This design was run with a modified .lib file in place of the original IHP SG13G2 PDK's. Gate delays, capacitances and power were changed (see the excerpt below), so these are not the results of the original IHP SG13G2. The PDK's .lef, .gds and wire RC files are unchanged.

--- src/rtl/cdb_arbiter_pkg.sv ---
// Shared CDB types and default sizing for the common-data-bus arbiter and its
// snooping consumers (reservation stations, register status table).
package cdb_arbiter_pkg;

  localparam int CDB_NUM_REQ = 4;
  localparam int CDB_TAG_W   = 5;
  localparam int CDB_DATA_W  = 32;

  // Tag 0 is reserved: it marks "no dependency" in qj/qk fields.
  localparam logic [CDB_TAG_W-1:0] CDB_TAG_NONE = '0;

  typedef logic [CDB_TAG_W-1:0] cdb_tag_t;

  typedef struct packed {
    logic                  valid;
    cdb_tag_t              tag;
    logic [CDB_DATA_W-1:0] data;
  } cdb_bus_t;

endpackage

--- src/rtl/cdb_arbiter_if.sv ---
// Bundles the functional-unit result ports and the CDB broadcast. Functional
// units and control use the master view; the arbiter uses the slave view.
interface cdb_arbiter_if
  import cdb_arbiter_pkg::*;
#(
  parameter int NUM_REQ = CDB_NUM_REQ,
  parameter int TAG_W   = CDB_TAG_W,
  parameter int DATA_W  = CDB_DATA_W
);
  localparam int SRC_W = (NUM_REQ > 1) ? $clog2(NUM_REQ) : 1;

  logic                      en;
  logic                      flush;
  logic [NUM_REQ-1:0]        req_valid;
  logic [NUM_REQ-1:0]        req_ready;
  logic [NUM_REQ*TAG_W-1:0]  req_tag;
  logic [NUM_REQ*DATA_W-1:0] req_data;
  logic                      cdb_valid;
  logic [TAG_W-1:0]          cdb_tag;
  logic [DATA_W-1:0]         cdb_data;
  logic [SRC_W-1:0]          cdb_src;
  logic                      err_tag0;

  modport master (
    output en, flush, req_valid, req_tag, req_data,
    input  req_ready, cdb_valid, cdb_tag, cdb_data, cdb_src, err_tag0
  );

  modport slave (
    input  en, flush, req_valid, req_tag, req_data,
    output req_ready, cdb_valid, cdb_tag, cdb_data, cdb_src, err_tag0
  );

endinterface

--- src/rtl/cdb_arbiter_rr_arbiter.sv ---
// Combinational round-robin priority rotate: the first set request at or after
// the pointer (wrapping) wins. Kept generic for reuse on dispatch ports.
module rr_arbiter #(
  parameter int N = 4
) (
  input  logic [N-1:0]                           i_req,
  input  logic [((N > 1) ? $clog2(N) : 1)-1:0]   i_ptr,
  output logic [N-1:0]                           o_grant,
  output logic [((N > 1) ? $clog2(N) : 1)-1:0]   o_idx,
  output logic                                   o_any
);
  localparam int IDX_W = (N > 1) ? $clog2(N) : 1;

  logic [IDX_W-1:0] w_cand;

  // N is a power of two, so the IDX_W-bit add wraps modulo N for free.
  always_comb begin
    o_grant = '0;
    o_idx   = '0;
    o_any   = 1'b0;
    w_cand  = '0;
    for (int i = 0; i < N; i++) begin
      w_cand = i_ptr + IDX_W'(i);
      if (!o_any && i_req[w_cand]) begin
        o_any           = 1'b1;
        o_idx           = w_cand;
        o_grant[w_cand] = 1'b1;
      end
    end
  end

endmodule

--- src/rtl/cdb_arbiter.sv ---
// Common data bus arbiter: grants one FU result per cycle round-robin and
// broadcasts it registered as (tag, data, src) for exactly one cycle.
module cdb_arbiter
  import cdb_arbiter_pkg::*;
#(
  parameter int NUM_REQ = CDB_NUM_REQ,
  parameter int TAG_W   = CDB_TAG_W,
  parameter int DATA_W  = CDB_DATA_W
) (
  input logic         clk,
  input logic         rst,
  cdb_arbiter_if.slave bus
);
  localparam int SRC_W = (NUM_REQ > 1) ? $clog2(NUM_REQ) : 1;

  logic [SRC_W-1:0]   r_rrPtr;
  logic               r_cdbValid;
  logic [TAG_W-1:0]   r_cdbTag;
  logic [DATA_W-1:0]  r_cdbData;
  logic [SRC_W-1:0]   r_cdbSrc;
  logic               r_errTag0;

  logic [NUM_REQ-1:0] w_grant;
  logic [SRC_W-1:0]   w_grantIdx;
  logic               w_anyGrant;
  logic               w_gateOpen;
  logic               w_xfer;
  logic [TAG_W-1:0]   w_selTag;
  logic [DATA_W-1:0]  w_selData;

  rr_arbiter #(.N(NUM_REQ)) u_rr (
    .i_req   (bus.req_valid),
    .i_ptr   (r_rrPtr),
    .o_grant (w_grant),
    .o_idx   (w_grantIdx),
    .o_any   (w_anyGrant)
  );

  // Reset outranks flush, which outranks enable; any of them suppresses grants.
  assign w_gateOpen    = !rst && bus.en && !bus.flush;
  assign w_xfer        = w_gateOpen && w_anyGrant;
  assign bus.req_ready = w_gateOpen ? w_grant : '0;

  assign w_selTag  = bus.req_tag[w_grantIdx*TAG_W +: TAG_W];
  assign w_selData = bus.req_data[w_grantIdx*DATA_W +: DATA_W];

  // A tag-0 result is consumed and advances the pointer but is never broadcast;
  // tag/data/src registers only move on a real broadcast.
  always_ff @(posedge clk) begin
    if (rst) begin
      r_rrPtr    <= '0;
      r_cdbValid <= 1'b0;
      r_cdbTag   <= '0;
      r_cdbData  <= '0;
      r_cdbSrc   <= '0;
      r_errTag0  <= 1'b0;
    end else begin
      r_cdbValid <= 1'b0;
      if (w_xfer) begin
        r_rrPtr <= w_grantIdx + SRC_W'(1);
        if (w_selTag == '0) begin
          r_errTag0 <= 1'b1;
        end else begin
          r_cdbValid <= 1'b1;
          r_cdbTag   <= w_selTag;
          r_cdbData  <= w_selData;
          r_cdbSrc   <= w_grantIdx;
        end
      end
    end
  end

  assign bus.cdb_valid = r_cdbValid;
  assign bus.cdb_tag   = r_cdbTag;
  assign bus.cdb_data  = r_cdbData;
  assign bus.cdb_src   = r_cdbSrc;
  assign bus.err_tag0  = r_errTag0;

endmodule

--- src/flat_wrapper.sv ---
// flat-port wrapper written by rule: the top's interface ports become plain ports
module cdb_arbiter_flat import cdb_arbiter_pkg::*;
#(
  parameter int NUM_REQ = CDB_NUM_REQ,
  parameter int TAG_W   = CDB_TAG_W,
  parameter int DATA_W  = CDB_DATA_W
)
  (clk, rst, bus_en, bus_flush, bus_req_valid, bus_req_tag, bus_req_data, bus_req_ready, bus_cdb_valid, bus_cdb_tag, bus_cdb_data, bus_cdb_src, bus_err_tag0);
  cdb_arbiter_if #(.NUM_REQ(NUM_REQ), .TAG_W(TAG_W), .DATA_W(DATA_W)) bus_i ();
  input logic clk;
  input logic rst;
  input wire logic [$bits(bus_i.en)-1:0] bus_en;
  input wire logic [$bits(bus_i.flush)-1:0] bus_flush;
  input wire logic [$bits(bus_i.req_valid)-1:0] bus_req_valid;
  input wire logic [$bits(bus_i.req_tag)-1:0] bus_req_tag;
  input wire logic [$bits(bus_i.req_data)-1:0] bus_req_data;
  output wire logic [$bits(bus_i.req_ready)-1:0] bus_req_ready;
  output wire logic [$bits(bus_i.cdb_valid)-1:0] bus_cdb_valid;
  output wire logic [$bits(bus_i.cdb_tag)-1:0] bus_cdb_tag;
  output wire logic [$bits(bus_i.cdb_data)-1:0] bus_cdb_data;
  output wire logic [$bits(bus_i.cdb_src)-1:0] bus_cdb_src;
  output wire logic [$bits(bus_i.err_tag0)-1:0] bus_err_tag0;
  assign bus_i.en = bus_en;
  assign bus_i.flush = bus_flush;
  assign bus_i.req_valid = bus_req_valid;
  assign bus_i.req_tag = bus_req_tag;
  assign bus_i.req_data = bus_req_data;
  assign bus_req_ready = bus_i.req_ready;
  assign bus_cdb_valid = bus_i.cdb_valid;
  assign bus_cdb_tag = bus_i.cdb_tag;
  assign bus_cdb_data = bus_i.cdb_data;
  assign bus_cdb_src = bus_i.cdb_src;
  assign bus_err_tag0 = bus_i.err_tag0;
  cdb_arbiter #(.NUM_REQ(NUM_REQ), .TAG_W(TAG_W), .DATA_W(DATA_W)) u_core (.clk(clk), .rst(rst), .bus(bus_i));
endmodule
--- config.mk ---
export PLATFORM = ihp-sg13g2
export DESIGN_NAME = cdb_arbiter_flat
export DESIGN_NICKNAME = d
export VERILOG_FILES = /design/src/rtl/cdb_arbiter_pkg.sv /design/src/rtl/cdb_arbiter_if.sv /design/src/rtl/cdb_arbiter_rr_arbiter.sv /design/src/rtl/cdb_arbiter.sv /design/src/flat_wrapper.sv
export SDC_FILE = /design/constraint.sdc
export NUM_CORES = 1
export LEC_CHECK = 0
export BUFFER_PORTS_ARGS = -buffer_cell sg13g2_buf_2
export CORE_MARGIN = 22
export CORE_UTILIZATION = 50
export DETAILED_ROUTE_END_ITERATION = 7
export LIB_FILES = /design/modified/sg13g2_stdcell_typ_1p20V_25C.lib
export PLACE_DENSITY = 0.83
export REMOVE_ABC_BUFFERS = 1
export SYNTH_ARGS = -nofsm -noshare
export SYNTH_HDL_FRONTEND = slang
export SYNTH_SLANG_ARGS = --single-unit
export TNS_END_PERCENT = 100
--- constraint.sdc ---
create_clock -name clk -period 1.9 [get_ports clk]
set_input_delay 0.095 -clock clk [delete_from_list [all_inputs] [get_ports clk]]
set_output_delay 0.095 -clock clk [all_outputs]
set_load 0.005 [all_outputs]
--- ihp-sg13g2_excerpts/config.mk ---
# Excerpt of ihp-sg13g2/config.mk
# The design's config.mk overrides what is set with ?=.
export DONT_USE_CELLS += \
sg13g2_lgcp_1 \
sg13g2_sighold \
sg13g2_slgcp_1 \
sg13g2_dfrbp_2
export IO_PLACER_V ?= Metal2
export IO_PLACER_H ?= Metal3
export MIN_ROUTING_LAYER    ?= Metal2
export MAX_ROUTING_LAYER    ?= Metal5
--- ihp-sg13g2_excerpts/tech.lef ---
# Excerpt of ihp-sg13g2/lef/sg13g2_tech.lef
LAYER Metal2
  TYPE ROUTING ;
  DIRECTION VERTICAL ;
  PITCH 0.48 ;
  WIDTH 0.20 ;
END Metal2
LAYER Metal3
  TYPE ROUTING ;
  DIRECTION HORIZONTAL ;
  PITCH 0.42 ;
  WIDTH 0.20 ;
END Metal3
LAYER Metal4
  TYPE ROUTING ;
  DIRECTION VERTICAL ;
  PITCH 0.48 ;
  WIDTH 0.20 ;
END Metal4
LAYER Metal5
  TYPE ROUTING ;
  DIRECTION HORIZONTAL ;
  PITCH 0.42 ;
  WIDTH 0.20 ;
END Metal5
# Excerpt of ihp-sg13g2/lef/sg13g2_stdcell.lef
SITE CoreSite
  CLASS CORE ;
  SIZE 0.48 BY 3.78 ;
END CoreSite
--- ihp-sg13g2_excerpts/setRC.tcl ---
# Excerpt of ihp-sg13g2/setRC.tcl
# kohm/um and pF/um, for estimates until the routed wires are extracted.
set_layer_rc -layer Metal2 -resistance 2.53519E-03 -capacitance 1.69121E-04
set_layer_rc -layer Metal3 -resistance 1.54329E-03 -capacitance 1.82832E-04
set_layer_rc -layer Metal4 -resistance 6.31424E-04 -capacitance 1.66454E-04
set_layer_rc -layer Metal5 -resistance 6.84051E-04 -capacitance 8.57431E-05
set_wire_rc -signal -resistance 2.07259E-03 -capacitance 1.73072E-04
set_wire_rc -clock -resistance 2.48603E-03 -capacitance 1.44812E-04
--- ihp-sg13g2_excerpts/modified/cells.lib ---
/* Modified .lib (not the original IHP SG13G2 values) */
/* Excerpt of the modified library that the flow read. It holds, for a selection of cell families,
   the type with the most instances after synthesis (run 1). Some cells of the worst setup path
   after synthesis (run 1) are included. Delay tables are given for some arcs of that path, cut to
   the rows and columns near its slews and loads. Where several tables fit an arc's edges, the
   slowest sets its delay; tables that set no delay on this path are left out. The other tables are
   samples, cut to their first index points. Everything else is left out. */
/* /design/modified/sg13g2_stdcell_typ_1p20V_25C.lib (modified) */
library (sg13g2_stdcell_typ_1p20V_25C) {
  delay_model : table_lookup;
  capacitive_load_unit (1,pf);
  leakage_power_unit : "1pW";
  time_unit : "1ns";
  voltage_unit : "1V";
  nom_voltage : 1.2;
  power_lut_template (POWER_7x7ds1) {
    variable_1 : input_transition_time;
    variable_2 : total_output_net_capacitance;
  }
  lu_table_template (TIMING_DELAY_7x7ds1) {
    variable_1 : input_net_transition;
    variable_2 : total_output_net_capacitance;
  }
  power_lut_template (passive_POWER_7x1ds1) {
    variable_1 : input_transition_time;
  }
  cell (sg13g2_a21oi_1) {
    area : 9.072;
    cell_leakage_power : 135.083;
    pin (Y) {
      direction : "output";
      function : "!((A1*A2)+B1)";
    }
    pin (A1) {
      direction : "input";
      capacitance : 0.0036167;
    }
    pin (A2) {
      direction : "input";
      capacitance : 0.00365939;
    }
    pin (B1) {
      direction : "input";
      capacitance : 0.00345395;
    }
  }
  cell (sg13g2_a221oi_1) {
    area : 14.5152;
    pin (Y) {
      direction : "output";
      function : "!((A1*A2)+(B1*B2)+C1)";
      timing () {
        related_pin : "B1";
        timing_sense : negative_unate;
        timing_type : combinational;
        when : "(A1 * !A2 * B2 * !C1)";
        cell_rise (TIMING_DELAY_7x7ds1) {
          index_1 ("0.0186, 0.0966");
          index_2 ("0.001, 0.0234, 0.039");
          values ( \
            "0.0782572, 0.24291, 0.355705", \
            "0.100126, 0.267279, 0.380564" \
          );
        }
      }
    }
    pin (A1) {
      direction : "input";
      capacitance : 0.00355986;
    }
    pin (A2) {
      direction : "input";
      capacitance : 0.00360296;
    }
    pin (B1) {
      direction : "input";
      capacitance : 0.00350944;
    }
    pin (B2) {
      direction : "input";
      capacitance : 0.00362471;
    }
    pin (C1) {
      direction : "input";
      capacitance : 0.00342708;
    }
  }
  cell (sg13g2_and4_1) {
    area : 14.5152;
    cell_leakage_power : 182.291;
    pin (X) {
      direction : "output";
      function : "(A*B*C*D)";
      timing () {
        related_pin : "A";
        timing_sense : positive_unate;
        timing_type : combinational;
        cell_rise (TIMING_DELAY_7x7ds1) {
          index_1 ("0.0186, 0.0966, 0.174");
          index_2 ("0.001, 0.0234, 0.039");
          values ( \
            "0.0750968, 0.129789, 0.159864", \
            "0.0949476, 0.150093, 0.180114", \
            "0.11116, 0.166911, 0.197132" \
          );
        }
      }
    }
    pin (A) {
      direction : "input";
      capacitance : 0.00296221;
    }
    pin (B) {
      direction : "input";
      capacitance : 0.00311974;
    }
    pin (C) {
      direction : "input";
      capacitance : 0.00311399;
    }
    pin (D) {
      direction : "input";
      capacitance : 0.00312394;
    }
  }
  cell (sg13g2_buf_1) {
    area : 7.2576;
    cell_leakage_power : 90.4599;
    pin (X) {
      direction : "output";
      function : "A";
    }
    pin (A) {
      direction : "input";
      capacitance : 0.00237656;
    }
  }
  cell (sg13g2_buf_4) {
    area : 14.5152;
    pin (X) {
      direction : "output";
      function : "A";
      timing () {
        related_pin : "A";
        timing_sense : positive_unate;
        timing_type : combinational;
        cell_rise (TIMING_DELAY_7x7ds1) {
          index_1 ("0.0966, 0.174, 0.3294");
          index_2 ("0.001, 0.0936");
          values ( \
            "0.101306, 0.170419", \
            "0.127862, 0.199201", \
            "0.167414, 0.243582" \
          );
        }
      }
    }
    pin (A) {
      direction : "input";
      capacitance : 0.00388726;
    }
  }
  cell (sg13g2_dfrbpq_1) {
    area : 48.9888;
    cell_leakage_power : 474.78;
    pin (Q) {
      direction : "output";
      function : "IQ";
      timing () {
        related_pin : "CLK";
        timing_sense : non_unate;
        timing_type : rising_edge;
        cell_rise (TIMING_DELAY_7x7ds1) {
          index_1 ("0.0186, 0.0966");
          index_2 ("0.001, 0.0234, 0.039");
          values ( \
            "0.131302, 0.186107, 0.222492", \
            "0.162862, 0.21815, 0.254633" \
          );
        }
      }
    }
    pin (CLK) {
      direction : "input";
      capacitance : 0.00315744;
      internal_power () {
        rise_power (passive_POWER_7x1ds1) {
          index_1 ("0.0186, 0.0966");
          values ( \
            "0.0218727, 0.0211078" \
          );
        }
      }
    }
    pin (D) {
      direction : "input";
      capacitance : 0.00161837;
    }
    pin (RESET_B) {
      direction : "input";
      capacitance : 0.00579879;
    }
    ff (IQ,IQN) {
      clear : "RESET_B'";
      clocked_on : "CLK";
      next_state : "D";
    }
  }
  cell (sg13g2_inv_1) {
    area : 5.4432;
    cell_leakage_power : 97.0249;
    pin (Y) {
      direction : "output";
      function : "!(A)";
      timing () {
        related_pin : "A";
        timing_sense : negative_unate;
        timing_type : combinational;
        cell_rise (TIMING_DELAY_7x7ds1) {
          index_1 ("0.0186, 0.0966");
          index_2 ("0.001, 0.0234, 0.039");
          values ( \
            "0.0156292, 0.0645216, 0.0973841", \
            "0.0302734, 0.096808, 0.13098" \
          );
        }
      }
    }
    pin (A) {
      direction : "input";
      capacitance : 0.0031542;
    }
  }
  cell (sg13g2_mux4_1) {
    area : 38.1024;
    cell_leakage_power : 706.762;
    pin (X) {
      direction : "output";
      function : "(A0*(!S0*!S1))+(A1*(S0*!S1))+(A2*(!S0*S1))+(A3*(S0*S1))";
      timing () {
        related_pin : "S0";
        timing_sense : negative_unate;
        timing_type : combinational;
        when : "(A2 * !A3 * S1)";
        cell_fall (TIMING_DELAY_7x7ds1) {
          index_1 ("0.174, 0.3294");
          index_2 ("0.001, 0.0234");
          values ( \
            "0.303831, 0.398268", \
            "0.347312, 0.441525" \
          );
        }
      }
      internal_power () {
        related_pin : "S1";
        rise_power (POWER_7x7ds1) {
          index_1 ("0.0186, 0.0966");
          index_2 ("0.001, 0.0234");
          values ( \
            "0.00989051, 0.0102884", \
            "0.0102807, 0.0107627" \
          );
        }
      }
    }
    pin (A0) {
      direction : "input";
      capacitance : 0.003478;
    }
    pin (A1) {
      direction : "input";
      capacitance : 0.00344968;
    }
    pin (A2) {
      direction : "input";
      capacitance : 0.00347631;
    }
    pin (A3) {
      direction : "input";
      capacitance : 0.00355351;
    }
    pin (S0) {
      direction : "input";
      capacitance : 0.010311;
    }
    pin (S1) {
      direction : "input";
      capacitance : 0.00627256;
    }
  }
  cell (sg13g2_nand3_1) {
    area : 9.072;
    cell_leakage_power : 136.008;
    pin (Y) {
      direction : "output";
      function : "!(A*B*C)";
      timing () {
        related_pin : "C";
        timing_sense : negative_unate;
        timing_type : combinational;
        cell_rise (TIMING_DELAY_7x7ds1) {
          index_1 ("0.0186, 0.0966");
          index_2 ("0.001, 0.0234");
          values ( \
            "0.0348391, 0.106442", \
            "0.0685465, 0.154947" \
          );
        }
      }
      internal_power () {
        related_pin : "C";
        rise_power (POWER_7x7ds1) {
          index_1 ("0.0186, 0.0966, 0.174");
          index_2 ("0.001, 0.0234, 0.039");
          values ( \
            "0.00251464, 0.00252738, 0.00248503", \
            "0.00228763, 0.0024133, 0.0024071", \
            "0.00235167, 0.002353, 0.00238698" \
          );
        }
      }
    }
    pin (A) {
      direction : "input";
      capacitance : 0.00293737;
    }
    pin (B) {
      direction : "input";
      capacitance : 0.00306968;
    }
    pin (C) {
      direction : "input";
      capacitance : 0.00303875;
    }
  }
  cell (sg13g2_nor2b_1) {
    area : 9.072;
    cell_leakage_power : 109.417;
    pin (Y) {
      direction : "output";
      function : "!(A+!B_N)";
      timing () {
        related_pin : "A";
        timing_sense : negative_unate;
        timing_type : combinational;
        cell_rise (TIMING_DELAY_7x7ds1) {
          index_1 ("0.0186, 0.0966");
          index_2 ("0.001, 0.0234");
          values ( \
            "0.0275512, 0.131109", \
            "0.0454382, 0.158621" \
          );
        }
      }
    }
    pin (A) {
      direction : "input";
      capacitance : 0.00292348;
    }
    pin (B_N) {
      direction : "input";
      capacitance : 0.00226593;
    }
  }
  cell (sg13g2_o21ai_1) {
    area : 9.072;
    cell_leakage_power : 154.501;
    pin (Y) {
      direction : "output";
      function : "!((A1+A2)*B1)";
      timing () {
        related_pin : "B1";
        timing_sense : negative_unate;
        timing_type : combinational;
        when : "(!A1 * A2)";
        cell_fall (TIMING_DELAY_7x7ds1) {
          index_1 ("0.0186, 0.0966");
          index_2 ("0.001, 0.0234");
          values ( \
            "0.0265633, 0.109116", \
            "0.0446473, 0.143467" \
          );
        }
      }
    }
    pin (A1) {
      direction : "input";
      capacitance : 0.00472017;
    }
    pin (A2) {
      direction : "input";
      capacitance : 0.00467684;
    }
    pin (B1) {
      direction : "input";
      capacitance : 0.00449348;
    }
  }
  cell (sg13g2_or2_1) {
    area : 9.072;
    cell_leakage_power : 143.619;
    pin (X) {
      direction : "output";
      function : "(A+B)";
      timing () {
        related_pin : "A";
        timing_sense : positive_unate;
        timing_type : combinational;
        cell_rise (TIMING_DELAY_7x7ds1) {
          index_1 ("0.0186, 0.0966");
          index_2 ("0.001, 0.0234, 0.039");
          values ( \
            "0.055803, 0.121118, 0.164116", \
            "0.0925951, 0.158428, 0.201479" \
          );
        }
      }
    }
    pin (A) {
      direction : "input";
      capacitance : 0.00340687;
    }
    pin (B) {
      direction : "input";
      capacitance : 0.00317003;
    }
  }
  cell (sg13g2_tiehi) {
    area : 7.2576;
    cell_leakage_power : 90.0025;
    pin (L_HI) {
      direction : "output";
      function : "1";
    }
  }
}
Results with the modified .lib:
# Cells and area after synthesis (run 1), for the excerpt's cell types
# synth_cells_by_type
cell	n	total_area_um2
nand3_1	70	635.0
dfrbpq_1	43	2106.5
mux4_1	37	1409.8
nor2b_1	35	317.5
buf_1	22	159.7
a21oi_1	18	163.3
inv_1	13	70.8
o21ai_1	9	81.6
buf_4	5	72.6
a221oi_1	2	29.0
or2_1	2	18.1
and4_1	1	14.5
tiehi	1	7.3
other types (16)	157	1816.2
all cells	415	6902.0

# Worst setup path after synthesis (run 1), arc by arc
# No wires, ideal clock.
# synth_path_start
kind	reg2reg
launch_clock_arrival_ns	0.0000
# synth_path_arcs
cell	pins	edge_in_out	in_slew_ns	fanout	load_cap_pF	cell_delay_ns
dfrbpq_1	CLK to Q	rise to rise	0.0000	1	0.0182	0.1658
buf_16	A to X	rise to rise	0.0699	9	0.0349	0.0788
nand2b_2	A_N to Y	rise to rise	0.0225	2	0.0083	0.0897
o21ai_1	B1 to Y	rise to fall	0.0389	1	0.0035	0.0410
a221oi_1	B1 to Y	fall to rise	0.0371	1	0.0040	0.1060
buf_4	A to X	rise to rise	0.0991	4	0.0551	0.1426
buf_16	A to X	rise to rise	0.0650	10	0.0969	0.0878
buf_2	A to X	rise to rise	0.0356	10	0.0970	0.1844
mux4_1	S0 to X	rise to fall	0.1850	2	0.0058	0.3273
nand3_1	C to Y	fall to rise	0.0575	1	0.0032	0.0594
nand4_1	C to Y	rise to fall	0.0448	1	0.0016	0.1031
# synth_path_end
t_arrival_ns	1.3858
required_time_ns	1.7862
slack_ns	0.4004

Results with the modified .lib:
==> results of run 1 <==
==> flip-flops by register name (all words and copies together) (netlist names) <==
name,flops
u_core.bus.cdb_data,32
u_core.bus.cdb_tag,5
u_core.bus.cdb_src,2
u_core.r_rrPtr,2
u_core.bus.cdb_valid,1
u_core.bus.err_tag0,1
==> metal layers <==
metal,vias up,routed length (µm),part of all wire (%),global-route usage (%)
Metal2,1875,10800,53,26.1
Metal4,0,777,3.8,0.298
Metal1,2134,-,-,-
Metal3,142,8650,43,15.2
Metal5,-,0,0,0
==> worst register-to-register path, stage by stage (launching register included) <==
cell and delay (ns):
dfrbpq_2 0.19, nand2b_2 0.12, o21ai_1 0.06, a221oi_1 0.20
buf_8 0.15, mux4_1 0.32, nor3_2 0.10, buf_8 0.10
buf_1 0.11, buf_8 0.09, nand3b_1 0.08, nand4_1 0.11
==> cell usage in the layout, fill, tap and decap left out <==
cell | netlist | final
nand3b_1 | 34 | 34
dfrbpq_1 | 43 | 42
nor2b_1 | 35 | 35
and2_1 | 1 | 1
dfrbpq_2 | 0 | 1
nand2_2 | 1 | 1
nor3_2 | 1 | 1
nand2b_1 | 2 | 2
buf_8 | 7 | 7
nand2_1 | 40 | 40
tiehi | 1 | 43
nand3_1 | 70 | 70
and4_1 | 1 | 1
or2_1 | 2 | 2
inv_1 | 13 | 18
nand2b_2 | 1 | 1
mux4_1 | 37 | 37
buf_4 | 5 | 11
nor2_1 | 12 | 12
buf_1 | 22 | 68
o21ai_1 | 9 | 9
buf_2 | 11 | 207
a21o_1 | 1 | 1
a221oi_1 | 2 | 2
nand4_1 | 34 | 34
nor4_1 | 1 | 1
inv_2 | 1 | 1
nor3_1 | 5 | 5
a21oi_1 | 18 | 18
==> metrics by stage <==
step / instance area (µm²) / setup WS (ns)
CTS: 9120 / 0.0665
detailed placement: 8940 / -0.0337
global route: 9210 / 0.0378
finish: 9210 / 0.170
global placement: 8940 / 0.0474
floorplan: 6480 / -4.17
==> cells by family (layout without fill, tap and decap cells) <==
group / count (synthesis) / after routing / synth area share [%]
simple gates: 240 / 240 / 33.2
buf+inv: 64 / 312 / 11.6
flops: 43 / 43 / 30.5
mux: 37 / 37 / 20.4
compound gates: 30 / 30 / 4.15
other cells: 1 / 43 / 0.105
==> report_power, final <==
part / switching, µW / internal (µW)
clock: 246 / 293
combinational: 396 / 688
sequential: 34.2 / 2680
==> worst paths after layout <==
check | startpoint | end | slack, ns | depth (start not counted)
worst max-delay path | u_core.r_rrPtr[1] | u_core.bus.cdb_data[20] | 0.17 | 11
worst min-delay path | rst | u_core.r_rrPtr[1] | 0.19 | 3
worst max register to register | u_core.r_rrPtr[1] | u_core.bus.cdb_data[20] | 0.17 | 11
worst min register to register | u_core.bus.cdb_tag[4] | u_core.bus.cdb_tag[4] | 0.24 | 2
==> final cells by class <==
class	instances	area (µm²)
multi-input combinational	307	3990
sequential	43	2110
clock inverter	5	27.2
timing repair buffer	284	2570
clock buffer	9	131
tie	43	312
inverter	14	78.0
fill	674	4070
==> what timing repair did <==
action                     CTS  global route
setup buffers                1            11
pin swaps                    1             1
resized for setup            1             3
setup endpoints to repair   23            14
==> run summary, run 1 <==
================================================================================
Num Clock Sinks                                                               43
Initial antenna violation count                                                0
Total Power Consumption                                                  4340 µW
Area of the core                                                       13300 µm²
Syn avg cell area                                                       16.6 µm²
CTS Root Buffer Type                                                       buf_4
Setup violators final                                                          0
Pin count of the biggest net entering global routing                           9
Die span in y                                                             161 µm
Total instance count after detailed placement                                679
Outcome                                                             complete, no violations
Pwr/cell area                                                         471 nW/µm²
DRT Wirelength                                                          20200 µm
Kind of launch point of the worst setup path                            register
LEAKAGE                                                                 0.423 µW
Clock slew at reported path FFs                                          0.05 ns
Count of pins on the block boundary                                          201
Top post-synthesis cells by area                                    dfrbpq_1 (31%), mux4_1 (20%), nand3_1 (9.2%)
Final Hold Violating Endpoints                                                 0
First-pass GRT wire length                                              29600 µm
Top cell type by total area after synthesis                             dfrbpq_1
Syn Inst Count                                                               415
Antenna violation net count after detailed routing                             0
First-pass iteration count of the detailed router                              4
#FFs+latches synth                                                            43
HPWL after detailed placement                                           17000 µm
Data arrival time of the critical path                                   1.82 ns
N_taps                                                                         0
Ranking of synthesized cells by instance count                      nand3_1 (70), dfrbpq_1 (43), nand2_1 (40)
H-tree levels                                                                  3
Number of nets at the end of the flow                                        858
Period Utilization, post-route                                             91.1%
Post-Route Skew                                                       0.00230 ns
Area share of the largest cell type after synthesis                        30.5%
Required @ worst endpoint                                                1.99 ns
Fmax                                                                   0.578 GHz
Total clock buffers created by CTS                                             9
Fraction of layout instances using a drive strength above 1                32.6%
Hold buffer count at cts                                                       0
Clock network latency to the later pin of the worst-skew pair            0.20 ns
Vias in the first global route                                              4168
Routed wirelength normalized by instance count                           28.7 µm
Number of design rule violations left after detail routing                     0
Slowest cell on the critical path                                         mux4_1
Routability congestion estimate from global placement                      0.618
Most repeated cell in the gate-level netlist after synthesis             nand3_1
Die X                                                                     161 µm
Library cell appearing most often on the critical path                     buf_8
Final Max Tran Viols                                                           0
Kind of cell with the highest combined delay on the critical path   buffers and inverters
Initial Utilization                                                        52.0%
IO buf count                                                                 200
Setup repair after global routing missed its margin                           no
DR vias                                                                     4151
CTS tree                                                                    done
Area of the die                                                        26100 µm²
Sum of buffers and inverters on the critical path                              4
Core Util, Final                                                           69.3%
Maximum single-stage delay on the critical path                          0.31 ns
Actual transition at the worst max-transition pin                       0.265 ns
Area growth from synthesis to final layout                                 33.4%
Drt via density                                                             5.89
Post-synth cell types                                                         29
Most used DFF post-synth                                                dfrbpq_1
Number of rows created at floorplan                                           30
Min-delay worst type                                                input port to register
Peak supply drop                                                       0.00576 V
Congestion Overflow GR                                                         0
Type of destination of the critical path                                register
Tightest slew margin relative to the limit                                 89.4%
Total negative slack for setup checks                                       0 ns
CP max FO                                                                      8
Final min period                                                         1.73 ns
Sequential area share after synthesis                                      30.5%
Post-route non-filler standard cell count                                    705
Pins over their fanout limit                                                   0
Drt first-iter violations                                                    305
Max clock buf depth                                                            2
Max-Cap Viols                                                                  0
Final antenna diode count                                                      0
Cells traversed along the worst timing path                         nand2b_2 -> o21ai_1 -> a221oi_1 -> buf_8 -> mux4_1 -> nor3_2 -> buf_8 -> buf_1 -> buf_8 -> nand3b_1 -> nand4_1
Yosys warning total                                                            1
Crit Path Class                                                     register to register
Global-route usage over all layers                                         10.1%
Final worst hold slack                                                  0.191 ns
Post-synthesis instance area                                            6900 µm²
================================================================================
(Power assumes the default switching activity.)
==> run 2, diff against run 1 <==
--- a/config.mk
+++ b/config.mk
@@ -11,7 +11,6 @@
 export DETAILED_ROUTE_END_ITERATION = 7
 export LIB_FILES = /design/modified/sg13g2_stdcell_typ_1p20V_25C.lib
 export PLACE_DENSITY = 0.83
-export REMOVE_ABC_BUFFERS = 1
 export SYNTH_ARGS = -nofsm -noshare
 export SYNTH_HDL_FRONTEND = slang
 export SYNTH_SLANG_ARGS = --single-unit
Results with the modified .lib:
==> run 2 against run 1 <==
Worst hold slack improved by 0.020 ns. Clock power is 4.8% lower. Critical path depth rose by 1. Count of clock-buffer cells in the layout stayed put. Sequential power barely moved. Power fell by 1.7%. Clock skew is 0.0019 ns higher. Die area is the same. Fmax fell by 4.2%. Core utilization down 1.1 points. Final cell count down 1.4%. Sequential share of layout area up 0.34 points.
==> run summary, run 2 (same netlist as run 1, synthesis figures left out) <==
=====================================================================================
Slowest cell on the critical path                                              mux4_1
Sequential Area                                                              2110 µm²
Maximum single-stage delay on the critical path                               0.34 ns
DRT Wirelength                                                               19800 µm
Area of the die                                                             26100 µm²
Fmax                                                                        0.553 GHz
Cells traversed along the worst timing path                              nand2b_2 -> o21ai_1 -> a221oi_1 -> buf_4 -> mux4_1 -> nor3_2 -> buf_8 -> buf_8 -> buf_2 -> buf_1 -> nand3b_1 -> nand4_1
Data arrival time of the critical path                                        1.89 ns
Die span in y                                                                  161 µm
# fillers                                                                         691
Period Utilization, post-route                                                  95.1%
Library cell appearing most often on the critical path                          buf_8
Die X                                                                          161 µm
Sum of buffers and inverters on the critical path                                   5
Clock share of power                                                            12.0%
Area growth from synthesis to final layout                                      31.4%
Initial Utilization                                                             52.0%
Final Hold Violating Endpoints                                                      0
CTS Root Buffer Type                                                            buf_4
Largest register FFs                                                               32
Actual transition at the worst max-transition pin                            0.233 ns
Pins over their fanout limit                                                        0
Fraction of layout instances using a drive strength above 1                     32.7%
Global-route usage over all layers                                              10.0%
Number of nets at the end of the flow                                             848
LEAKAGE                                                                      0.431 µW
Clock network latency to the later pin of the worst-skew pair                 0.20 ns
Outcome                                                                  complete, no violations
First-pass GRT wire length                                                   29200 µm
Routability congestion estimate from global placement                           0.606
Most frequent standard cell in the layout excluding fill and tap cells          buf_2
Routed Metal3 length                                                          7820 µm
Drt via density                                                                  5.98
Clock slew at reported path FFs                                               0.04 ns
Max-Cap Viols                                                                       0
Commonest non-fill, non-tap cells in the layout                          buf_2 (210), nand3_1 (70), buf_1 (60), dfrbpq_1 (43), tiehi (43)
Count of pins on the block boundary                                               201
DR vias                                                                          4154
Required @ worst endpoint                                                     1.99 ns
IO buf count                                                                      200
Hold buffer count at cts                                                            0
Total instance count after detailed placement                                     672
Final Max Tran Viols                                                                0
Initial antenna violation count                                                     0
HPWL after detailed placement                                                16900 µm
Min-delay worst type                                                     input port to register
Congestion Overflow GR                                                              0
Antenna violation net count after detailed routing                                  0
N_taps                                                                              0
Number of rows created at floorplan                                                30
Total Power Consumption                                                       4260 µW
Fraction of power spent switching nets                                          14.8%
Int Power                                                                     3630 µW
Kind of cell with the highest combined delay on the critical path        buffers and inverters
CTS tree                                                                         done
Metal2 wire length                                                           11000 µm
Type of destination of the critical path                                     register
Drt first-iter violations                                                         322
Area occupied by multi-input gates                                           3990 µm²
Vias in the first global route                                                   4082
Post-route non-filler standard cell count                                         695
Core Util, Final                                                                68.3%
Pin count of the biggest net entering global routing                                9
Peak supply drop                                                            0.00612 V
Routed wirelength normalized by instance count                                28.5 µm
Post-Route Skew                                                            0.00421 ns
Setup violators final                                                               0
CP max FO                                                                           8
Metal4 routed WL                                                               990 µm
Crit Path Class                                                          register to register
Flop pwr share                                                                  63.7%
Pwr/cell area                                                              470 nW/µm²
Net switching power                                                            631 µW
Final min period                                                              1.81 ns
Kind of launch point of the worst setup path                                 register
Num Clock Sinks                                                                    43
Max clock buf depth                                                                 2
Tightest slew margin relative to the limit                                      90.7%
H-tree levels                                                                       3
Gate power share                                                                24.2%
Area of the core                                                            13300 µm²
Number of design rule violations left after detail routing                          0
Total clock buffers created by CTS                                                  9
First-pass iteration count of the detailed router                                   4
Final antenna diode count                                                           0
=====================================================================================
run 2: cell count changes in the layout (fill, tap and decap cells not counted):
| cell | before | now |
|---|---|---|
| buf_1 | 68 | 60 |
| buf_2 | 207 | 210 |
| buf_4 | 11 | 10 |
| buf_8 | 7 | 3 |
| dfrbpq_1 | 42 | 43 |
| dfrbpq_2 | 1 | 0 |
run 2: worst reg2reg max path: cells and delay by family, from the launching register on:
kind / cells / stage delay (ns)
flip-flops: 1 / 0.20
AND/OR/NAND/NOR: 4 / 0.48
AO/OA/AOI/OAI: 2 / 0.17
buffers and inverters: 5 / 0.52
multiplexers: 1 / 0.34
run 2: power groups by stage:
stage	Sequential, µW	Clock (µW)	Combinational [µW]
detailed placement	2750	0	1000
global route	2720	550	1100
finish	2720	513	1030
global placement	2740	0	980
floorplan	2740	0	747
CTS	2720	521	1020
run 2: per-layer routing:
layer	vias up	part of all wire, %	track usage (%)
Metal4	0	5.0	0
Metal5	-	0	0
Metal1	2111	-	-
Metal3	160	39	13.7
Metal2	1883	56	28.2
run 2: worst paths after layout:
check	start	end	slack [ns]	cells past startpoint
setup / recovery	u_core.r_rrPtr[1]	u_core.bus.cdb_data[28]	0.09	12
hold / removal	bus_req_valid[1]	u_core.r_rrPtr[1]	0.21	5
setup reg to reg	u_core.r_rrPtr[1]	u_core.bus.cdb_data[28]	0.09	12
hold reg to reg	u_core.bus.cdb_tag[4]	u_core.bus.cdb_tag[4]	0.23	2
run 2: stage by stage:
step           hold slack (ns)  setup WS (ns)  setup TNS (ns)  area, µm²
6_report                 0.211         0.0932               0       9070
5_1_grt                  0.212        -0.0123         -0.0163       9070
4_1_cts                  0.191         0.0378               0       9010
3_5_place_dp             0.229        -0.0163         -0.0163       8820
3_3_place_gp             0.231          0.117               0       8810
2_1_floorplan            0.224          0.400               0       7210
run 2: cell type report:
| type | instances | area share [%] |
|---|---|---|
| Timing Repair Buffer | 274 | 26.8 |
| Tie cell | 43 | 3.44 |
| Clock buffer | 9 | 1.44 |
| Multi-Input combinational cell | 307 | 44.0 |
| Inverter | 14 | 0.861 |
| Sequential cell | 43 | 23.2 |
| Clock inverter | 5 | 0.300 |
run 2: timing repair:
action,CTS,global route
hold endpoints to repair,0,0
setup buffers,3,6
gates resized for setup,0,4
setup endpoints to repair,3,27
pin swaps,1,0
==> run 3, diff against run 2 <==
--- a/config.mk
+++ b/config.mk
@@ -6,7 +6,6 @@
 export NUM_CORES = 1
 export LEC_CHECK = 0
 export BUFFER_PORTS_ARGS = -buffer_cell sg13g2_buf_2
-export CORE_MARGIN = 22
 export CORE_UTILIZATION = 50
 export DETAILED_ROUTE_END_ITERATION = 7
 export LIB_FILES = /design/modified/sg13g2_stdcell_typ_1p20V_25C.lib
Results with the modified .lib:
==> run 3 against run 2 <==
Register-to-register slack better by 0.03 ns. Final cell count up 0.86%. Largest cell class unchanged. First-iteration DRC count up 2.8%. Flip-flop and latch count did not move. Clock power up 2%.
==> run summary, run 3 (same netlist as run 1, synthesis figures left out) <==
=====================================================================================
DRT Wirelength                                                               19400 µm
Metal4 routed WL                                                              1100 µm
Antenna violation net count after detailed routing                                  0
Clock share of power                                                            12.2%
Drt via density                                                                  6.06
Count of pins on the block boundary                                               201
DR vias                                                                          4248
Setup repair after global routing missed its margin                                no
Actual transition at the worst max-transition pin                            0.224 ns
Int Power                                                                     3640 µW
HPWL after detailed placement                                                16500 µm
Pin count of the biggest net entering global routing                                9
Total clock buffers created by CTS                                                  9
N_taps                                                                              0
Fraction of layout instances using a drive strength above 1                     32.0%
Clock slew at reported path FFs                                               0.04 ns
Number of nets at the end of the flow                                             854
CTS Root Buffer Type                                                            buf_4
Peak supply drop                                                            0.00965 V
Cells traversed along the worst timing path                              nand2b_2 -> o21ai_1 -> a221oi_1 -> buf_8 -> mux4_1 -> nor3_2 -> buf_2 -> buf_8 -> buf_1 -> nand3b_1 -> nand4_1
Fmax                                                                        0.564 GHz
Area of the core                                                            13300 µm²
Max clock buf depth                                                                 2
Kind of cell with the highest combined delay on the critical path        simple AND/OR/NAND/NOR gates
Initial Utilization                                                             52.0%
Post-Route Skew                                                            0.00530 ns
Max-Cap Viols                                                                       0
Fraction of power spent switching nets                                          15.2%
Slowest cell on the critical path                                              mux4_1
Congestion Overflow GR                                                              0
# fillers                                                                         677
Kind of launch point of the worst setup path                                 register
Flop pwr share                                                                  63.3%
Num Clock Sinks                                                                    43
Core Util, Final                                                                68.6%
H-tree levels                                                                       3
Die span in y                                                                  152 µm
Largest register FFs                                                               32
Crit Path Class                                                          register to register
Maximum single-stage delay on the critical path                               0.32 ns
Final Hold Violating Endpoints                                                      0
Final antenna diode count                                                           0
Sum of buffers and inverters on the critical path                                   4
CTS tree                                                                         done
Global-route usage over all layers                                              11.0%
Post-route non-filler standard cell count                                         701
Launch point of the critical path                                        u_core.r_rrPtr[1]
Total negative slack for setup checks                                            0 ns
Routed wirelength normalized by instance count                                27.7 µm
Pwr/cell area                                                              471 nW/µm²
Total Power Consumption                                                       4290 µW
Most frequent standard cell in the layout excluding fill and tap cells          buf_2
Start of the worst register-to-register path                             u_core.r_rrPtr[1]
Drt first-iter violations                                                         331
Routed Metal3 length                                                          7420 µm
Pins over their fanout limit                                                        0
Final min period                                                              1.77 ns
Period Utilization, post-route                                                  93.3%
Number of design rule violations left after detail routing                          0
Number of rows created at floorplan                                                30
Min-delay worst type                                                     input port to register
Net switching power                                                            650 µW
Vias in the first global route                                                   4202
First-pass GRT wire length                                                   29400 µm
Total instance count after detailed placement                                     680
IO buf count                                                                      200
First-pass iteration count of the detailed router                                   4
Final Max Tran Viols                                                                0
Library cell appearing most often on the critical path                          buf_8
Area of the die                                                             23300 µm²
Gate power share                                                                24.5%
Outcome                                                                  complete, no violations
Startpoint of the worst hold path                                                 rst
Data arrival time of the critical path                                        1.86 ns
LEAKAGE                                                                      0.429 µW
Required @ worst endpoint                                                     1.99 ns
Clock network latency to the later pin of the worst-skew pair                 0.21 ns
Routability congestion estimate from global placement                           0.569
Commonest non-fill, non-tap cells in the layout                          buf_2 (207), nand3_1 (70), buf_1 (69), dfrbpq_1 (43), tiehi (43)
Final worst hold slack                                                      0.0511 ns
Metal2 wire length                                                           10800 µm
Initial antenna violation count                                                     0
Tightest slew margin relative to the limit                                      91.1%
Setup violators final                                                               0
Type of destination of the critical path                                     register
Area growth from synthesis to final layout                                      32.0%
CP max FO                                                                           8
Die X                                                                          152 µm
=====================================================================================
[run 3: per-layer routing]
metal   global-route usage [%]  part of all wire (%)
Metal3                    14.6                    38
Metal4                   0.608                   5.7
Metal5                       0                  0.26
Metal2                    31.1                    56
[run 3: path summary, 6_finish.rpt]
| check | endpoint | slack (ns) | depth (start not counted) |
|---|---|---|---|
| min | u_core.r_rrPtr[1] | 0.05 | 2 |
| max | u_core.bus.cdb_data[17] | 0.13 | 11 |
| min reg2reg | u_core.bus.cdb_tag[4] | 0.24 | 2 |
| max reg2reg | u_core.bus.cdb_data[17] | 0.13 | 11 |
[run 3: power groups by stage]
stage / clock network, µW / registers (µW) / logic (µW)
floorplan: 0 / 2740 / 747
global placement: 0 / 2740 / 999
detailed placement: 0 / 2750 / 1030
CTS: 539 / 2720 / 1030
global route: 575 / 2720 / 1120
finish: 522 / 2720 / 1050
[run 3: through the flow]
step	setup WS, ns	cell area, µm²
floorplan	0.400	7210
global placement	0.219	8890
detailed placement	0.0967	8890
CTS	0.0813	9050
global route	0.00104	9110
finish	0.127	9110
[run 3: area by class of cell]
| type | instances | area [µm²] | share of cell area (%) |
|---|---|---|---|
| Timing Repair Buffer | 280 | 2470 | 27.1 |
| Sequential cell | 43 | 2110 | 23.1 |
| Multi-Input combinational cell | 307 | 3990 | 43.7 |
| Clock buffer | 9 | 131 | 1.43 |
| Clock inverter | 5 | 27.2 | 0.299 |
| Tie cell | 43 | 312 | 3.42 |
| Inverter | 14 | 78.0 | 0.856 |
[run 3: worst reg2reg max path: cells and delay by family, from the launching register on]
kind	cells	stage delay [ns]
simple gates	4	0.48
buf+inv	4	0.46
mux	1	0.32
compound gates	2	0.23
flops	1	0.18
[run 3: repair_timing]
item,4_1_cts,5_1_grt
endpoints found under the setup margin,0,5
gates resized for setup,0,2
setup buffers,0,7
hold buffers,0,0
